### src/rtl/tpumac.sv
// Multiply-accumulate cell for one position of the TPU systolic array.
// Define TPUMAC_SATURATE_EN to clamp MAC overflow instead of wrapping.
module tpumac #(
    parameter int BITS_AB = 8,
    parameter int BITS_C  = 16
) (
    input  logic                      clk,
    input  logic                      rst,
    input  logic                      en,
    input  logic                      WrEn,
    input  logic signed [BITS_AB-1:0] Ain,
    input  logic signed [BITS_AB-1:0] Bin,
    input  logic signed [BITS_C-1:0]  Cin,
    output logic signed [BITS_AB-1:0] Aout,
    output logic signed [BITS_AB-1:0] Bout,
    output logic signed [BITS_C-1:0]  Cout
);

    // No handshake: every rising edge with en or WrEn high consumes the inputs;
    // results appear on the registered outputs one cycle later.

    localparam int PW = 2 * BITS_AB;

    logic signed [PW-1:0]     prod;
    logic signed [BITS_C-1:0] prod_c;
    logic        [BITS_C-1:0] mac_res;

    logic [BITS_AB-1:0] aout_d, aout_q;
    logic [BITS_AB-1:0] bout_d, bout_q;
    logic [BITS_C-1:0]  cout_d, cout_q;

    assign prod = Ain * Bin;

    generate
        if (BITS_C > PW) begin : g_prod_ext
            assign prod_c = {{(BITS_C - PW){prod[PW-1]}}, prod};
        end else begin : g_prod_trunc
            assign prod_c = prod[BITS_C-1:0];
        end
    endgenerate

`ifdef TPUMAC_SATURATE_EN
    logic [BITS_C:0] sum_w;
    logic            ovf;

    // One guard bit: top two bits differing means the true sum left the range.
    assign sum_w = {Cin[BITS_C-1], Cin} + {prod_c[BITS_C-1], prod_c};
    assign ovf   = sum_w[BITS_C] ^ sum_w[BITS_C-1];

    always_comb begin
        mac_res = sum_w[BITS_C-1:0];
        if (ovf) begin
            if (sum_w[BITS_C]) begin
                mac_res = {1'b1, {(BITS_C - 1){1'b0}}};
            end else begin
                mac_res = {1'b0, {(BITS_C - 1){1'b1}}};
            end
        end
    end
`else
    // Wrapping only needs the low BITS_C bits of the guarded sum.
    assign mac_res = Cin + prod_c;
`endif

    always_comb begin
        aout_d = aout_q;
        bout_d = bout_q;
        cout_d = cout_q;
        if (en) begin
            aout_d = Ain;
            bout_d = Bin;
        end
        if (WrEn) begin
            cout_d = Cin;
        end else if (en) begin
            cout_d = mac_res;
        end
    end

    always_ff @(posedge clk) begin
        if (rst) begin
            aout_q <= '0;
            bout_q <= '0;
            cout_q <= '0;
        end else begin
            aout_q <= aout_d;
            bout_q <= bout_d;
            cout_q <= cout_d;
        end
    end

    assign Aout = aout_q;
    assign Bout = bout_q;
    assign Cout = cout_q;

endmodule

### config.mk
export PLATFORM = ihp-sg13g2
export DESIGN_NAME = tpumac
export DESIGN_NICKNAME = d
export VERILOG_FILES = /design/src/rtl/tpumac.sv
export SDC_FILE = /design/constraint.sdc
export NUM_CORES = 1
export LEC_CHECK = 0
export BUFFER_PORTS_ARGS = -buffer_cell sg13g2_buf_2
export CORE_MARGIN = 25
export CORE_UTILIZATION = 50
export DETAILED_ROUTE_END_ITERATION = 8
export GPL_ROUTABILITY_DRIVEN = 0
export HOLD_SLACK_MARGIN = 0.03
export PLACE_DENSITY_LB_ADDON = 0.05
export SYNTH_ARGS = -nofsm -noshare
export SYNTH_HDL_FRONTEND = slang
export SYNTH_SLANG_ARGS = --single-unit
### constraint.sdc
create_clock -name clk -period 3.6 [get_ports clk]
set_input_delay 0.72 -clock clk [delete_from_list [all_inputs] [get_ports clk]]
set_output_delay 0.72 -clock clk [all_outputs]
set_load 0.01 [all_outputs]
==> flow_results.org, run 1 <==
** Outcome
- The flow ran to the end, and the final reports show no timing, DRC or antenna violations.

** Worst setup path
- The largest single stage delay on the critical path is 350 ps.
- Capture point of the worst path :: Cout[14]
- The worst register-to-register path has a setup slack of 2930 ps.
- Cell family with the largest share of critical-path delay :: simple AND/OR/NAND/NOR gates
- Kind of capture point of the worst setup path :: flop
- Walking the worst path, the cells encountered are buf_2 > buf_1 > nand2_2 > o21ai_1 > a221oi_1 > and3_1 > nor4_1 > nor4_1 > nand4_1 > a21o_2 > a221oi_1 > a221oi_1 > nand3_1 > nand4_1 > a221oi_1 > buf_2 > mux2_1 > nand2_1.
- The endpoint identified for the worst register-to-register timing path is Cout[15].
- Stages on worst setup path :: 18
- Startpoint class of the critical path :: primary input
- Worst reg2reg startpoint :: Cout[15]
- Max stage delay cell, worst path :: a221oi_1
- Critical path peak fanout :: 8
- WP buf/inv :: 3
- Worst setup path class :: primary input to flop
- Among the stages of the critical path, the cell type that occurs most often is a221oi_1.
- Arrival time of data at the critical path endpoint :: 3430 ps
- For the worst flop-to-flop path, the logic depth is 4.
- The critical path starts at Ain[1].
- Data on the critical path is required at its endpoint by 3650 ps.

** Power
- The analysis attributes to cell leakage a power of 584 nW.
- Power spread over the standard cell area amounts to 198 nW/um^2.
- Total design power :: 2.21 mW
- Peak supply drop :: 8.56 mV

** Logic synthesis
- Proportion of netlist area held by the largest area contributor :: 15.4%
- Most common cell in the netlist :: nand2_1
- Of all cell types, the one taking the most synthesized area is xnor2_1.
- Most common library cells after synthesis :: nand2_1, xnor2_1, o21ai_1
- Syn avg cell area :: 11.5 sq um
- After synthesis, the cell types taking the most area are xnor2_1, dfrbpq_1, nand2_1.
- Sequential cells were found to cover 15.3% of the synthesized design area.
- Counting distinct cell types in the post-synthesis netlist gives 36.
- For this run, the number of Yosys warnings is 1.
- After synthesis the netlist holds a flip-flop and latch count of 32.
- The most used flip-flop cell after synthesis is dfrbpq_1.
- After technology mapping, the gate count stands at 888.
- The cell area that synthesis handed to floorplanning was 10300 sq um.

** STA
- Setup violations remaining at the end of the flow were counted as 0.
- For the pin with the worst max-slew slack, the measured transition is 399 ps.
- Rel. slew slack :: 84.1%
- Achievable frequency :: 296 MHz
- The hold violation total from the final report is 0.
- On the final layout, the worst clock skew is 0 ps.
- Max-slew violation count :: 0
- Final Critical Period :: 3380 ps
- Sum of negative setup slack :: 0 ps
- Across all hold checks on the routed design, the worst slack comes to 296 ps.
- Fraction of the cycle the final worst path needs :: 93.9%
- The max-fanout violation count was 0.
- Once routing completed, OpenROAD measured the worst setup slack at 221 ps.

** Clock network
- Insertion delay of the later-clocked pin in the worst-skew pair :: 170 ps
- The longest clock path from root to sink contains 2 buffers.
- TritonCTS clock tree :: built
- Clock transition time at the flip-flop clock pins of the worst setup and hold paths :: 20 ps
- Clock tree synthesis inserted a total of 9 buffers.
- Hold repair after CTS inserted 0 buffers.
- The tree built by TritonCTS fans out to 32 sinks.
- H-Tree Level Count :: 3
- Clock Tree Root :: buf_8

** Layout
- In the final layout, the share of cells above drive strength 1 is 8.82%.
- Fin util :: 55.9%
- In the final design database the tool counted 1047 nets.
- The finished cells cover 11200 sq um.
- Final cell count without fillers :: 1009
- Counting the fill cells in the layout gives 1256.
- From synthesis to final layout, the design area changed by 8.80%.
- Count of antenna diodes in the layout :: 0

** Floorplan
- From bottom edge to top edge, the die measures 193 um.
- Num ports :: 68
- The floorplan step defined a core boundary enclosing 19900 sq um.
- The die covers 37300 sq um.
- Across the placement rows, the number of tap cells is 0.
- After floorplanning, the core was divided into 37 placement rows.
- For this configuration, the core starts out at a cell density of 51.4%.
- Measured along the x axis, the die boundary spans 193 um.

** Drt
- The first detailed-routing pass ran for 4 iterations.
- Via density per instance :: 6.03
- Via count :: 6085
- For this block, the initial DRC count from the detailed router was 444.
- Number of design rule violations left after detail routing :: 0
- WL per Instance :: 23.3 um
- In this run the remaining antenna-violating nets after routing total 0.
- The routed design has 23500 um of wire.

** Global routing
- Across every metal layer, demand over resource in global routing totals 8.35%.
- Vias in the first global route :: 5787
- Entering global routing, the biggest net connects 9 pins.
- The first global-routing pass estimated 36500 um of wire.
- The initial antenna violation count came to 0.
- Overflow left after global routing :: 0

** Placed design
- OpenSTA, run right after detailed placement, puts the worst setup slack at -3.75 ps.
- During placement, the flow inserted port buffers numbering 67.
- Placed cells :: 991
- HPWL after detailed placement :: 19800 um
- In this run the cell area measured after placement is 10900 sq um.

** Worst hold path
- The worst hold path belongs to the class flop to flop.

** Job
- Max capacitance violation total :: 0
==> worst reg2reg max path: cells and delay by family, from the launching register on <==
family / cells / stage delay [ps]
AOI/OAI and AO/OA: 3 / 280
DFF: 1 / 180
and+or+nand+nor: 1 / 80
==> worst min-delay path by stage <==
stage	startpoint	endpoint	slack (ps)	cells past startpoint
after floorplan	Bout[7]	Bout[7]	300	2
after global placement	Bout[7]	Bout[7]	290	2
after detailed placement	Bout[7]	Bout[7]	290	2
after CTS	Bout[7]	Bout[7]	300	2
after global routing	Bout[3]	Bout[3]	310	2
final	Bout[7]	Bout[7]	300	2
==> flip-flops by register name (all words and copies together) (netlist names) <==
signal,cells
Cout,16
Aout,8
Bout,8
==> routing by layer <==
| layer | share of wire [%] | wire (um) | vias to the layer above | global-route usage [%] |
|---|---|---|---|---|
| Metal1 | - | - | 3212 | - |
| Metal2 | 53 | 12400 | 2706 | 21.3 |
| Metal3 | 43 | 10200 | 167 | 12.8 |
| Metal4 | 3.9 | 927 | 0 | 0.157 |
| Metal5 | 0 | 0 | - | 0 |
==> cells by family (layout without fill, tap and decap cells) <==
family | count (synthesis) | after routing | synth area share [%]
AO/OA/AOI/OAI | 216 | 216 | 21.3
XOR/XNOR | 148 | 148 | 21.0
other | 1 | 32 | 0.0708
flip-flops | 32 | 32 | 15.3
multiplexers | 14 | 14 | 2.48
AND/OR/NAND/NOR | 375 | 375 | 30.5
buffers and inverters | 102 | 192 | 9.42
==> report_power, final <==
part           internal [mW]  switching [mW]
logic                  0.609           0.752
registers              0.553          0.0178
clock network          0.183          0.0964
==> placed cells by master (no fill, tap or decap), types with 2 or more instances in the layout <==
cell type / n
nand2_1: 140
xnor2_1: 109
buf_1: 86
o21ai_1: 76
a21oi_1: 73
buf_2: 71
nor2_1: 67
xor2_1: 39
and2_1: 34
dfrbpq_1: 32
tiehi: 32
a22oi_1: 31
nand2b_1: 25
nor2b_1: 25
inv_1: 24
nand3_1: 22
a221oi_1: 19
nor3_1: 18
a21o_1: 15
mux2_1: 14
or2_1: 12
buf_8: 10
nand4_1: 8
nor4_1: 7
nand2_2: 4
or3_1: 4
and4_1: 3
and3_1: 2
nand3b_1: 2
==> repair_timing <==
action,4_1_cts,5_1_grt
resized for setup,0,0
setup buffers,0,9
endpoints found under the setup margin,0,6
==> final cells by class <==
cell class / count / area [sq um] / area share [%]
tie cells: 32 / 232 / 2.08
inverters: 25 / 138 / 1.24
flip-flops and latches: 32 / 1570 / 14.1
multi-input cells: 753 / 7710 / 69.1
clock buffers: 9 / 212 / 1.90
repair buffers: 158 / 1290 / 11.6
Note: power is estimated with default switching activity, not from simulation.
==> inputs of run 2 (changes only) <==
- clock period: 3.6 -> 3.43 ns (I/O delays scaled with it)
==> flow_results.org, run 2 (synthesized netlist as in run 1, its figures left out) <==
** Placed design
- Placed cells :: 1002 (+1.1%)
- The post-DP HPWL came to 19400 um (-2.0%).
- The worst setup slack after placement came to -60.7 ps (-57.0 ps).
- Count of input and output buffers :: 67 (unchanged)

** Worst setup path
- Counting stages on the worst path, the most repeated cell is buf_1.
- Cells along the critical path :: buf_2 > buf_1 > a21oi_1 > o21ai_1 > xor2_1 > xnor2_1 > xor2_1 > mux2_1 > a22oi_1 > nand3_1 > and4_1 > a221oi_1 > nand3_1 > nand4_1 > buf_1 > buf_1 > a22oi_1 > xnor2_1 > a21o_1
- Startpoint class of the critical path :: primary input
- The largest individual stage delay along the critical path comes from the cell a221oi_1.
- The worst endpoint required time came to 3480 ps (-170 ps).
- Critical path peak fanout :: 8 (unchanged)
- Worst setup path class :: primary input to flop
- The largest incremental delay on the critical path came to 250 ps (-100 ps).
- Arrival time of data at the critical path endpoint :: 3300 ps (-130 ps)
- Kind of capture point of the worst setup path :: flop
- Register-to-register setup slack :: 2770 ps (-160 ps)

** STA
- Hold Worst Slack :: 300 ps (+3.57 ps)
- Hold Vio Cnt, Final :: 0 (unchanged)
- For this run, the top clock speed supported by timing is 309 MHz.
- Sum of negative setup slack :: 0 ps (unchanged)
- Final Critical Period :: 3240 ps
- Number of failing setup endpoints in the final timing report :: 0 (unchanged)
- Setup Skew :: 0 ps (unchanged)
- The count of final max-slew check failures came to 0 (unchanged).
- Rel. slew slack :: 86.2% (+2.1 points)
- Number of max-fanout violations in the final report :: 0 (unchanged)
- The worst-margin pin slew was 347 ps (-51.6 ps).
- Post-route worst setup slack :: 189 ps (-31.8 ps)
- Fraction of the cycle the final worst path needs :: 94.5%

** Floorplan
- The I/O pin count was 68 (unchanged).
- Effective utilization at floorplan :: 51.4% (unchanged)
- Height of the die :: 193 um (unchanged)
- Full die area :: 37300 sq um (unchanged)
- Placeable Area :: 19900 sq um (unchanged)
- The die width is 193 um (unchanged).
- The tapcell count came to 0 (unchanged).
- Number of rows in the core area :: 37 (unchanged)

** Clock network
- Clock Tree Root :: buf_8
- Clock buffer count from CTS :: 9 (unchanged)
- TritonCTS built the clock tree.
- The number of levels in the clock H-tree was 3 (unchanged).
- The number of sinks driven by the clock tree came to 32 (unchanged).
- Clock transition time at the flip-flop clock pins of the worst setup and hold paths :: 20 ps (about the same)
- The clock latency on the worst-skew pair came to 170 ps (about the same).
- The largest buffer count on any clock path came to 2 (unchanged).

** Layout
- The library cell used most frequently in the layout, excluding fill and tap cells, is nand2_1.
- The final cell count without fillers was 1024 (+1.5%).
- Area overhead of the layout relative to synthesis :: 10.2%
- Number of flip-flops under the largest register name :: 16 (unchanged)
- Count of antenna diodes in the layout :: 0 (unchanged)
- Number of nets in the final layout :: 1062 (+1.4%)
- The number of inserted filler cells in the final layout is 1221 (-2.8%).
- Proportion of layout cells with a drive suffix above 1 :: 9.77% (+0.95 points)
- Most frequent cells in the layout :: nand2_1, xnor2_1, buf_1, o21ai_1, buf_2

** Job
- The number of max-cap violations was 0 (unchanged).

** Outcome
- Status :: finished, final reports clean

** Global routing
- Metal4 GRT Util :: 0.181% (+0.024 points)
- The global-route wire length before repair came to 36200 um (-0.77%).
- Antenna violations before repair :: 0 (unchanged)
- The global-route congestion overflow total is 0 (unchanged).
- GRT busiest layer :: Metal2
- Vias in the first global route :: 5908 (+2.1%)
- Grt Metal3 use :: 12.8% (unchanged)
- Total routing usage reported by global routing :: 8.14% (-0.21 points)
- GRT Metal2 Usage :: 20.4% (-0.98 points)
- The largest net degree at the start of global routing is 9 (unchanged).

** Power
- The maximum vdd drop was 7.10 mV (-17%).
- Leak :: 580 nW (-0.70%)
- The overall power of the completed layout is 2.33 mW (+5.4%).
- Power per cell area :: 206 nW/um^2 (+4.1%)

** Drt
- The wire length per cell came to 22.6 um (-3.0%).
- The wire length reported by the detailed router came to 23100 um (-1.6%).
- Via density per instance :: 6.03 (about the same)
- Via count :: 6170 (+1.4%)
- The number of nets with antenna violations after detailed routing came to 0 (unchanged).
- Number of design rule violations left after detail routing :: 0 (unchanged)
- The starting DRC count in detailed routing came to 427 (-3.8%).
- The number of detailed-route iterations in the first pass is 4 (unchanged).

** Worst hold path
- Worst hold-check path type :: flop to flop
-- run 2: changes by cell type in the layout (fill, tap and decap cells not counted), sizes merged --
cell  change
buf      +15
-- run 2: path summary, 6_finish.rpt --
path	cells after the start	to	start
max	19	Cout[12]	Bin[1]
min	2	Aout[4]	Aout[4]
max reg2reg	4	Cout[15]	Cout[15]
min reg2reg	2	Aout[4]	Aout[4]
-- run 2: stage by stage --
| stage | instance area, sq um | util [%] |
|---|---|---|
| after floorplan | 10500 | - |
| after global placement | 10900 | 54.9 |
| final | 11300 | 56.7 |
| after detailed placement | 10900 | 54.9 |
| after global routing | 11300 | 56.7 |
| after CTS | 11200 | 56.0 |
-- run 2: power by group --
group | switching [mW] | internal, mW | total (mW)
Combinational | 0.787 | 0.652 | 1.44
Clock | 0.102 | 0.192 | 0.294
Sequential | 0.0188 | 0.580 | 0.599
Total | 0.907 | 1.42 | 2.33
-- run 2: metal layers --
| metal | routed length, um | part of all wire [%] |
|---|---|---|
| Metal2 | 12000 | 52 |
| Metal3 | 10200 | 44 |
| Metal4 | 925 | 4.0 |
| Metal5 | 2 | 0.0086 |
-- run 2: timing repair --
item	in CTS	in global routing
hold buffers	0	0
setup buffers	0	13
endpoints found under the setup margin	0	6
gates resized for setup	0	13
-- run 2: area by class of cell --
cell class / count / area [sq um] / area share, %
multi-input combinational: 753 / 7730 / 68.4
inverter: 25 / 138 / 1.22
tie: 32 / 232 / 2.06
timing repair buffer: 173 / 1420 / 12.6
clock buffer: 9 / 212 / 1.88
sequential: 32 / 1570 / 13.9
-- run 2: critical path: cells and delay by family --
| kind | cells | cell delay, ps |
|---|---|---|
| buffers and inverters | 4 | 370 |
| multiplexers | 1 | 210 |
| AO/OA/AOI/OAI | 6 | 880 |
| XOR/XNOR | 4 | 650 |
| AND/OR/NAND/NOR | 4 | 500 |
==> inputs of run 3 (changes only) <==
- CORE_UTILIZATION: 50 -> 25
==> flow_results.org, run 3 (synthesized netlist as in run 1, its figures left out) <==
** STA
- Number of failing setup endpoints in the final timing report :: 0 (unchanged)
- Rel. slew slack :: 90.0% (+3.9 points)
- The maximum clock frequency is 312 MHz (+1.2%).
- The setup total negative slack is 0 ps (unchanged).
- Number of max-fanout violations in the final report :: 0 (unchanged)
- Final Critical Period :: 3200 ps (-38.7 ps)
- The final worst clock skew is 0 ps (unchanged).
- Slew at the pin closest to its max-slew limit :: 250 ps (-96.9 ps)
- Max-slew violation count :: 0 (unchanged)
- The hold violation total from the final report is 0 (unchanged).
- Fraction of the cycle the final worst path needs :: 93.4% (-1.1 points)

** Layout
- The area growth from synthesis to layout is 15.3%.
- The share of final-layout standard cells stronger than drive strength 1 is 11.0% (+1.2 points).
- The number of flip-flops under the largest register name is 16 (unchanged).
- The number of inserted filler cells in the final layout came to 2906 (+140%).
- The library cell used most frequently in the layout, excluding fill and tap cells, is nand2_1.
- In the layout the commonest cells are nand2_1, buf_1, xnor2_1, buf_2, o21ai_1.
- The count of inserted antenna diode cells is 0 (unchanged).
- The core occupancy in the finished layout is 29.3% (-27 points).
- Number of nets in the final layout :: 1121 (+5.6%)

** Clock network
- The largest buffer count on any clock path is 2 (unchanged).
- The number of sinks driven by the clock tree was 32 (unchanged).
- CTS placed an instance of buf_8 at the clock tree root.
- The clock latency on the worst-skew pair was 170 ps (about the same).
- TritonCTS built the clock tree.
- Hold-fix buffers, CTS :: 0 (unchanged)
- The clock-pin slew on the worst setup and hold paths came to 30 ps (about the same).
- The number of levels in the clock H-tree came to 3 (unchanged).
- Clock buffer count from CTS :: 9 (unchanged)

** Global routing
- The number of global-route vias before repair was 6222 (+5.3%).
- The overall fraction of global-route tracks in use came to 5.59% (-2.5 points).
- Antenna violations before repair :: 0 (unchanged)
- The largest net degree at the start of global routing is 9 (unchanged).
- Global-route wire length before repair :: 42100 um (+16%)
- The global-route congestion overflow total came to 0 (unchanged).

** Worst setup path
- The worst register-to-register path begins at Cout[15].
- Launch point of the critical path :: Ain[3]
- STA classifies the critical path startpoint as a primary input.
- Endpoint of the worst register-to-register path :: Cout[15]
- The worst setup path is captured at a flop.
- Top cell by count, worst path :: buf_2
- Required time at the endpoint of the critical path :: 3480 ps (about the same)
- Register-to-register setup slack :: 2770 ps (about the same)
- Max stage delay cell, worst path :: and4_2
- Arrival time of data at the critical path endpoint :: 3260 ps (-40 ps)
- Traced cell by cell, the critical path runs through buf_2 > buf_1 > nand2_1 > o21ai_1 > xor2_1 > xnor2_1 > xor2_1 > mux2_1 > a22oi_1 > o21ai_1 > and4_2 > a221oi_1 > buf_2 > nand3_1 > nand4_1 > buf_2 > a221oi_1 > buf_2 > mux2_1 > nand2_1.
- The most critical setup path has its endpoint at Cout[14].
- R2R depth :: 4 (unchanged)
- The largest incremental delay on the critical path came to 220 ps (-30 ps).
- Critical path peak fanout :: 6 (-2)
- The setup path with the least slack is of type primary input to flop.

** Floorplan
- Height of the die :: 252 um (+31%)
- The row count came to 53 (+43%).
- The die width was 252 um (+31%).
- The core outline area was 40400 sq um (+100%).
- Full die area :: 63800 sq um (+71%)
- The tapcell count is 0 (unchanged).
- The starting density of the core is 25.4% (-26 points).
- The I/O pin count came to 68 (unchanged).

** Drt
- The starting DRC count in detailed routing came to 314 (-26%).
- The per-cell via count in the routed design is 5.66 (-6.1%).
- Routed wl Metal4 :: 126 um (-86%)
- The wire length reported by the detailed router is 27300 um (+18%).
- The number of nets with antenna violations after detailed routing is 0 (unchanged).
- Number of design rule violations left after detail routing :: 0 (unchanged)
- Total Metal3 wirelength after detailed routing :: 12500 um (+23%)
- Total routed wire length on the Metal2 layer :: 14700 um (+22%)
- WL per Instance :: 25.2 um (+12%)
- Via count :: 6126 (-0.71%)
- The number of detailed-route iterations in the first pass is 4 (unchanged).

** Power
- The power density of the placed cells came to 207 nW/um^2 (+0.16%).
- The leakage power summed over all cells is 1810 nW (+210%).
- Peak supply drop :: 7.93 mV (+12%)

** Placed design
- The number of I/O port buffers is 67 (unchanged).
- HPWL after detailed placement :: 23400 um (+20%)

** Job
- Max capacitance violation total :: 0 (unchanged)

** Outcome
- The run finished with clean final reports.

** Worst hold path
- The min-delay analysis places its worst path in the category flop to flop.
-- run 3: cell types whose count changed in the layout (fill, tap and decap cells not counted), sizes merged --
cell	previous run	this run
buf	182	241
-- run 3: layer usage --
| metal | up-vias | global-route usage (%) | share of wire (%) |
|---|---|---|---|
| Metal4 | 2 | 0 | 0.46 |
| Metal5 | - | 0 | 0.044 |
| Metal1 | 3361 | - | - |
| Metal3 | 32 | 9.22 | 46 |
| Metal2 | 2731 | 13.6 | 54 |
-- run 3: timing repair --
| item | CTS | global route |
|---|---|---|
| endpoints found under the setup margin | 0 | 7 |
| setup buffers | 0 | 19 |
| resized for setup | 0 | 12 |
-- run 3: report_power, final --
part | internal, mW | total, mW | switching, mW
Clock | 0.192 | 0.301 | 0.108
Combinational | 0.716 | 1.54 | 0.823
Sequential | 0.580 | 0.603 | 0.0235
-- run 3: how the worst min path moves through the flow --
stage          startpoint      end  slack, ps  cells past startpoint
4_1_cts           Aout[0]  Aout[0]        310                      2
2_1_floorplan     Bout[7]  Bout[7]        300                      2
6_report          Bout[2]  Bout[2]        300                      2
5_1_grt           Aout[7]  Aout[7]        320                      2
3_3_place_gp      Bout[5]  Bout[5]        300                      2
3_5_place_dp      Aout[0]  Aout[0]        300                      2
-- run 3: layout make-up --
cell class | count | area, sq um | share of cell area (%)
inverter | 25 | 138 | 1.17
timing repair buffer | 232 | 1930 | 16.4
tie | 32 | 232 | 1.96
clock buffer | 9 | 212 | 1.80
sequential | 32 | 1570 | 13.3
multi-input combinational | 753 | 7740 | 65.5
-- run 3: worst max-delay path: cells and delay by family --
kind,cells,cell delay (ps)
xor gates and xnor gates,3,510
and+or+nand+nor,5,510
buffers and inverters,5,590
AOI/OAI and AO/OA,5,640
muxes,2,320
-- run 3: per-stage QoR --
step                      cell area [sq um]  total power [mW]  std cells  hold slack, ps  setup slack (ps)
final                                 11800              2.44       1083             301               228
after global routing                  11800              2.68       1083             318             -24.3
after CTS                             11600              2.42       1064             305              83.2
after detailed placement              11400              2.11       1055             297             -94.1
after global placement                11400              2.13       1055             299             -68.4
after floorplan                       10500              1.74        919             303               349
